`config.mk`:
```
export PLATFORM = ihp-sg13g2
export DESIGN_NAME = dmem_arbiter
export DESIGN_NICKNAME = d
export VERILOG_FILES = /design/src/rtl/dmem_arb_pkg.sv /design/src/rtl/arb_burst_counter.sv /design/src/rtl/dmem_arbiter.sv
export SDC_FILE = /design/constraint.sdc
export NUM_CORES = 1
export LEC_CHECK = 0
export BUFFER_PORTS_ARGS = -buffer_cell sg13g2_buf_1
export CAP_MARGIN = 30
export CORE_MARGIN = 22
export CORE_UTILIZATION = 40
export CTS_CLUSTER_SIZE = 4
export DETAILED_ROUTE_END_ITERATION = 8
export PLACE_DENSITY = 0.88
export SYNTH_ARGS = -nofsm -noshare
export SYNTH_HDL_FRONTEND = slang
export SYNTH_HIERARCHICAL = 1
export SYNTH_SLANG_ARGS = --single-unit
```
`constraint.sdc`:
```
create_clock -name clk -period 3.3 [get_ports clk]
set_input_delay 0.66 -clock clk [delete_from_list [all_inputs] [get_ports clk]]
set_output_delay 0.66 -clock clk [all_outputs]
set_load 0.01 [all_outputs]
```
`src/rtl/dmem_arb_pkg.sv`:
```
// Shared types for the data-memory arbiter: FSM states and requester IDs.
package dmem_arb_pkg;

   typedef enum logic [1:0] {
      ARB,
      LOCKED,
      FORCE_CPU
   } arb_state_t;

   typedef enum logic {
      REQ_CPU,
      REQ_LD
   } req_id_t;

   // Round-robin tie winner: whoever was not granted most recently.
   function automatic req_id_t tie_winner(input req_id_t last_winner);
      return (last_winner == REQ_CPU) ? REQ_LD : REQ_CPU;
   endfunction

endpackage

```
`src/rtl/arb_burst_counter.sv`:
```
// Saturating count of locked loader grants; flags when the count being
// loaded at the next edge has reached MAX_BURST.
module arb_burst_counter #(
   parameter int MAX_BURST = 8
) (
   input  logic clk,
   input  logic rst,
   input  logic clr,
   input  logic start,
   input  logic inc,
   output logic at_limit
);

   localparam int CW = $clog2(MAX_BURST + 1);
   localparam logic [CW-1:0] LIMIT = CW'(MAX_BURST);

   logic [CW-1:0] count;
   logic [CW-1:0] count_nxt;

   always_comb begin
      count_nxt = count;
      if (clr)
         count_nxt = '0;
      else if (start)
         count_nxt = CW'(1);
      else if (inc && (count != LIMIT))
         count_nxt = count + 1'b1;
   end

   assign at_limit = (count_nxt >= LIMIT);

   always_ff @(posedge clk or posedge rst) begin
      if (rst)
         count <= '0;
      else
         count <= count_nxt;
   end

endmodule

```
`src/rtl/dmem_arbiter.sv`:
```
// Shares the data memory between the CPU load/store path and the loader port.
// Define DMEM_ARB_RR_EN for round-robin ties in ARB; otherwise the CPU wins ties.
module dmem_arbiter
   import dmem_arb_pkg::*;
#(
   parameter int DATA_WIDTH    = 32,
   parameter int ADDRESS_WIDTH = 32,
   parameter int MAX_BURST     = 8
) (
   input  logic                     clk,
   input  logic                     rst,
   input  logic                     cpu_req,
   input  logic                     cpu_we,
   input  logic [ADDRESS_WIDTH-1:0] cpu_a,
   input  logic [DATA_WIDTH-1:0]    cpu_wd,
   output logic [DATA_WIDTH-1:0]    cpu_rd,
   output logic                     cpu_stall,
   input  logic                     ld_req,
   input  logic                     ld_we,
   input  logic                     ld_lock,
   input  logic [ADDRESS_WIDTH-1:0] ld_a,
   input  logic [DATA_WIDTH-1:0]    ld_wd,
   output logic                     ld_gnt,
   output logic                     ld_rvalid,
   output logic [DATA_WIDTH-1:0]    ld_rdata,
   output logic                     mem_we,
   output logic [ADDRESS_WIDTH-1:0] mem_a,
   output logic [DATA_WIDTH-1:0]    mem_wd,
   input  logic [DATA_WIDTH-1:0]    mem_rd
);

   arb_state_t state;
   logic       cpu_gnt;
   logic       cpu_wins_tie;
   logic       lock_hold;
   logic       burst_go;
   logic       at_limit;

`ifdef DMEM_ARB_RR_EN
   req_id_t last_winner;

   always_ff @(posedge clk or posedge rst) begin
      if (rst)
         last_winner <= REQ_LD;
      else if (cpu_gnt)
         last_winner <= REQ_CPU;
      else if (ld_gnt)
         last_winner <= REQ_LD;
   end

   assign cpu_wins_tie = (tie_winner(last_winner) == REQ_CPU);
`else
   assign cpu_wins_tie = 1'b1;
`endif

   // A locked burst only persists while the loader keeps both req and lock up;
   // otherwise the cycle falls back to the ordinary ARB decision.
   assign lock_hold = (state == LOCKED) && ld_req && ld_lock;

   always_comb begin
      cpu_gnt = 1'b0;
      ld_gnt  = 1'b0;
      if (state == FORCE_CPU) begin
         cpu_gnt = cpu_req;
      end else if (lock_hold) begin
         ld_gnt = 1'b1;
      end else if (cpu_req && ld_req) begin
         cpu_gnt = cpu_wins_tie;
         ld_gnt  = ~cpu_wins_tie;
      end else begin
         cpu_gnt = cpu_req;
         ld_gnt  = ld_req;
      end
   end

   assign cpu_stall = cpu_req & ~cpu_gnt;
   assign cpu_rd    = cpu_gnt ? mem_rd : '0;

   always_comb begin
      mem_we = 1'b0;
      mem_a  = '0;
      mem_wd = '0;
      if (cpu_gnt) begin
         mem_we = cpu_we;
         mem_a  = cpu_a;
         mem_wd = cpu_wd;
      end else if (ld_gnt) begin
         mem_we = ld_we;
         mem_a  = ld_a;
         mem_wd = ld_wd;
      end
   end

   assign burst_go = ld_gnt & ld_lock;

   arb_burst_counter #(
      .MAX_BURST (MAX_BURST)
   ) u_burst_counter (
      .clk      (clk),
      .rst      (rst),
      .clr      (~burst_go),
      .start    (burst_go & ~lock_hold),
      .inc      (lock_hold & cpu_req),
      .at_limit (at_limit)
   );

   always_ff @(posedge clk or posedge rst) begin
      if (rst) begin
         state     <= ARB;
         ld_rvalid <= 1'b0;
         ld_rdata  <= '0;
      end else begin
         ld_rvalid <= ld_gnt & ~ld_we;
         if (ld_gnt && !ld_we)
            ld_rdata <= mem_rd;

         if (state == FORCE_CPU)
            state <= ARB;
         else if (burst_go)
            state <= (cpu_req && at_limit) ? FORCE_CPU : LOCKED;
         else
            state <= ARB;
      end
   end

endmodule

```
==> impl_results.md <==
- First-pass GRT wire length: 25900 um
- Kind of critical path: in -> out
- Post-route DRC: 0
- Area Growth Syn to Fin: 50.2%
- Max VDD drop: 2.04 mV
- Sink Count: 39
- RSZ-0062 raised after global routing: false
- Setup bufs post-CTS: 0
- Largest net degree at the start of global routing: 9
- Die X: 153 um
- Fin area: 7090 um2
- Sequential cell area fraction in the yosys report: 40.5%
- R2R setup slack: 1790 ps
- Vias in the first global route: 3215
- Post_cts resized: 0
- Layout Nets: 845
- CP max FO: 8
- Cells after Synth: 355
- Synth Flop Type: dfrbpq_1
- Via count: 3358
- Synth Net Count: 522
- Max-Slew Margin vs Limit: 82.4%
- Final worst slack: 811 ps
- Yosys top cell area share: 40.5%
- Worst EP required: 2640 ps
- Antenna Cells: 0
- Worst Setup End Kind: output pin
- Status: completed
- Crit path top cell by count: buf_1
- GPL Wtd Cong: 0.689
- Initial DRC Count: 210
- Worst path slowest cell: a21oi_1
- Post-DP HPWL: 16800 um
- Die Y: 153 um
- IO Pins: 299
- Metal4 layer usage reported by global route: 0.118%
- Area leader, netlist: dfrbpq_1
- DR vias/cell: 4.96
- Share of layout cells above drive strength 1: 2.07%
- Leak pwr: 0.313 uW
- Setup WS pre-CTS: 795 ps
- Initial antenna violation count: 0
- Max-cap violations: 0
- Max-fanout violation count: 0
- DRT antenna net count: 0
- Metal2 usage: 24.6%
- Metal2 wire length: 8950 um
- CTS root buf: buf_4
- Largest stage delay, worst path: 240 ps
- Worst skew pair latency: 220 ps
- Area of the die: 23300 um2
- Setup violators final: 0
- CP Cell Sequence: buf_1, and2_1, a21oi_1, buf_2, buf_2, buf_1, nand2_1, o21ai_1, buf_1
- Placed Area: 6950 um2
- Metal4 routed WL: 442 um
- First drt pass iteration count: 4
- Tap cell count: 0
- Power Density: 179 nW/um2
- Metal3 WL: 9100 um
- Ys Warns: 4
- Top-count cell post-synth: inv_1
- Ranking of synthesized cells by area: dfrbpq_1 (41%), o21ai_1 (13%), mux2_1 (12%)
- Hold-fix buffers at CTS: 0
- Total track usage: 10.4%
- Highest clock rate: 402 MHz
- CTS H-tree depth: 3
- Setup TNS Final: 0 ps
- Mean Syn Cell Area: 13.3 um2
- Worst Skew: 2.61 ps
- Port buffer count: 298
- Unique masters post-synth: 20
- Cell Rows: 28
- Routed wire length: 18500 um
- Worst Max-Slew Pin Slew: 441 ps
- Post-synth top cells: inv_1 (72), nand2_1 (68), o21ai_1 (67), dfrbpq_1 (39), and2_1 (33)
- Synth Register Bits: 39
- CTS tree: done
- Inserted Clock Buffers: 9
- Routed WL per cell: 27.3 um
- Crit path launch type: input pin
- CP Data Arrival Time: 1830 ps
- GRT overflow: 0
- Starting density of the core: 41.1%
- Final hold violation count: 0
- Busiest grt layer: Metal2
- Final worst path period need: 2490 ps
- Metal3 usage: 17.6%
- Synthesized cell area: 4720 um2
- Tcrit/Tclk final: 75.4%
- Fill cells: 636
- Clock-pin slew on the worst setup and hold paths: 40 ps
- Slew Limit Fails: 0
- Hold crit path type: reg -> reg
- Core ar.: 11500 um2
- Bufs on Longest Clock Path: 2
## routing by layer
layer   part of all wire, %  vias to the layer above
Metal1                    -                     1772
Metal4                  2.4                        2
Metal3                   49                      104
Metal5               0.0054                        -
Metal2                   48                     1480
## worst max-delay path: cells and delay by family
family | cells | cell delay, ps
AOI/OAI and AO/OA | 2 | 290
buffers and inverters | 5 | 690
and+or+nand+nor | 2 | 190
## state kept, by name (all words and copies together) (netlist names)
name / count
ld_rdata: 32
ld_rvalid: 1
state: 2
u_burst_counter/count: 4
## layout by cell type, fill, tap and decap left out, drive strengths merged
master,instances
o21ai,67
and3,1
xor2,3
buf,343
mux2,32
nor2b,3
dfrbpq,39
nand2,68
nand4,1
nand3,3
a21oi,4
nand3b,1
nor3,4
nand2b,1
inv,73
nor4,1
and2,33
## area by class of cell
cell class | instances | area, um2 | area share (%)
clock inverter | 1 | 5.44 | 0.0768
inverter | 72 | 392 | 5.53
clock buffer | 9 | 131 | 1.84
sequential | 39 | 1910 | 27.0
multi-input combinational | 222 | 2220 | 31.3
timing repair buffer | 334 | 2430 | 34.3
## power breakdown
group | total, uW | internal, uW | switching, uW
combinational | 317 | 144 | 173
sequential | 753 | 728 | 25.4
clock | 196 | 101 | 95.4
## worst paths after layout
check	start	to	cells after the start
max in group asynchronous	rst	ld_rdata[25]	4
min in group asynchronous	rst	u_burst_counter/count[3]	2
max reg2reg	state[1]	ld_rdata[4]	6
min reg2reg	ld_rdata[9]	ld_rdata[9]	1
max	ld_lock	mem_a[21]	9
min	ld_rdata[9]	ld_rdata[9]	1
## logic make-up (layout without fill, tap and decap cells)
| family | count (synthesis) | in the layout | synth area share, % |
|---|---|---|---|
| AO/OA/AOI/OAI | 71 | 71 | 13.7 |
| XOR/XNOR | 3 | 3 | 0.923 |
| buffers and inverters | 94 | 416 | 12.5 |
| flip-flops | 39 | 39 | 40.5 |
| multiplexers | 32 | 32 | 12.3 |
| AND/OR/NAND/NOR | 116 | 116 | 20.1 |
## metrics by stage
stage	total power (uW)	instances	utilization (%)	hold slack (ps)
after CTS	1280	677	61.7	320
after global placement	1070	667	60.5	306
final	1270	677	61.7	317
after floorplan	906	355	-	320
after detailed placement	1080	667	60.5	308
after global routing	1330	677	61.7	327
Note: power is estimated with default switching activity, not from simulation.
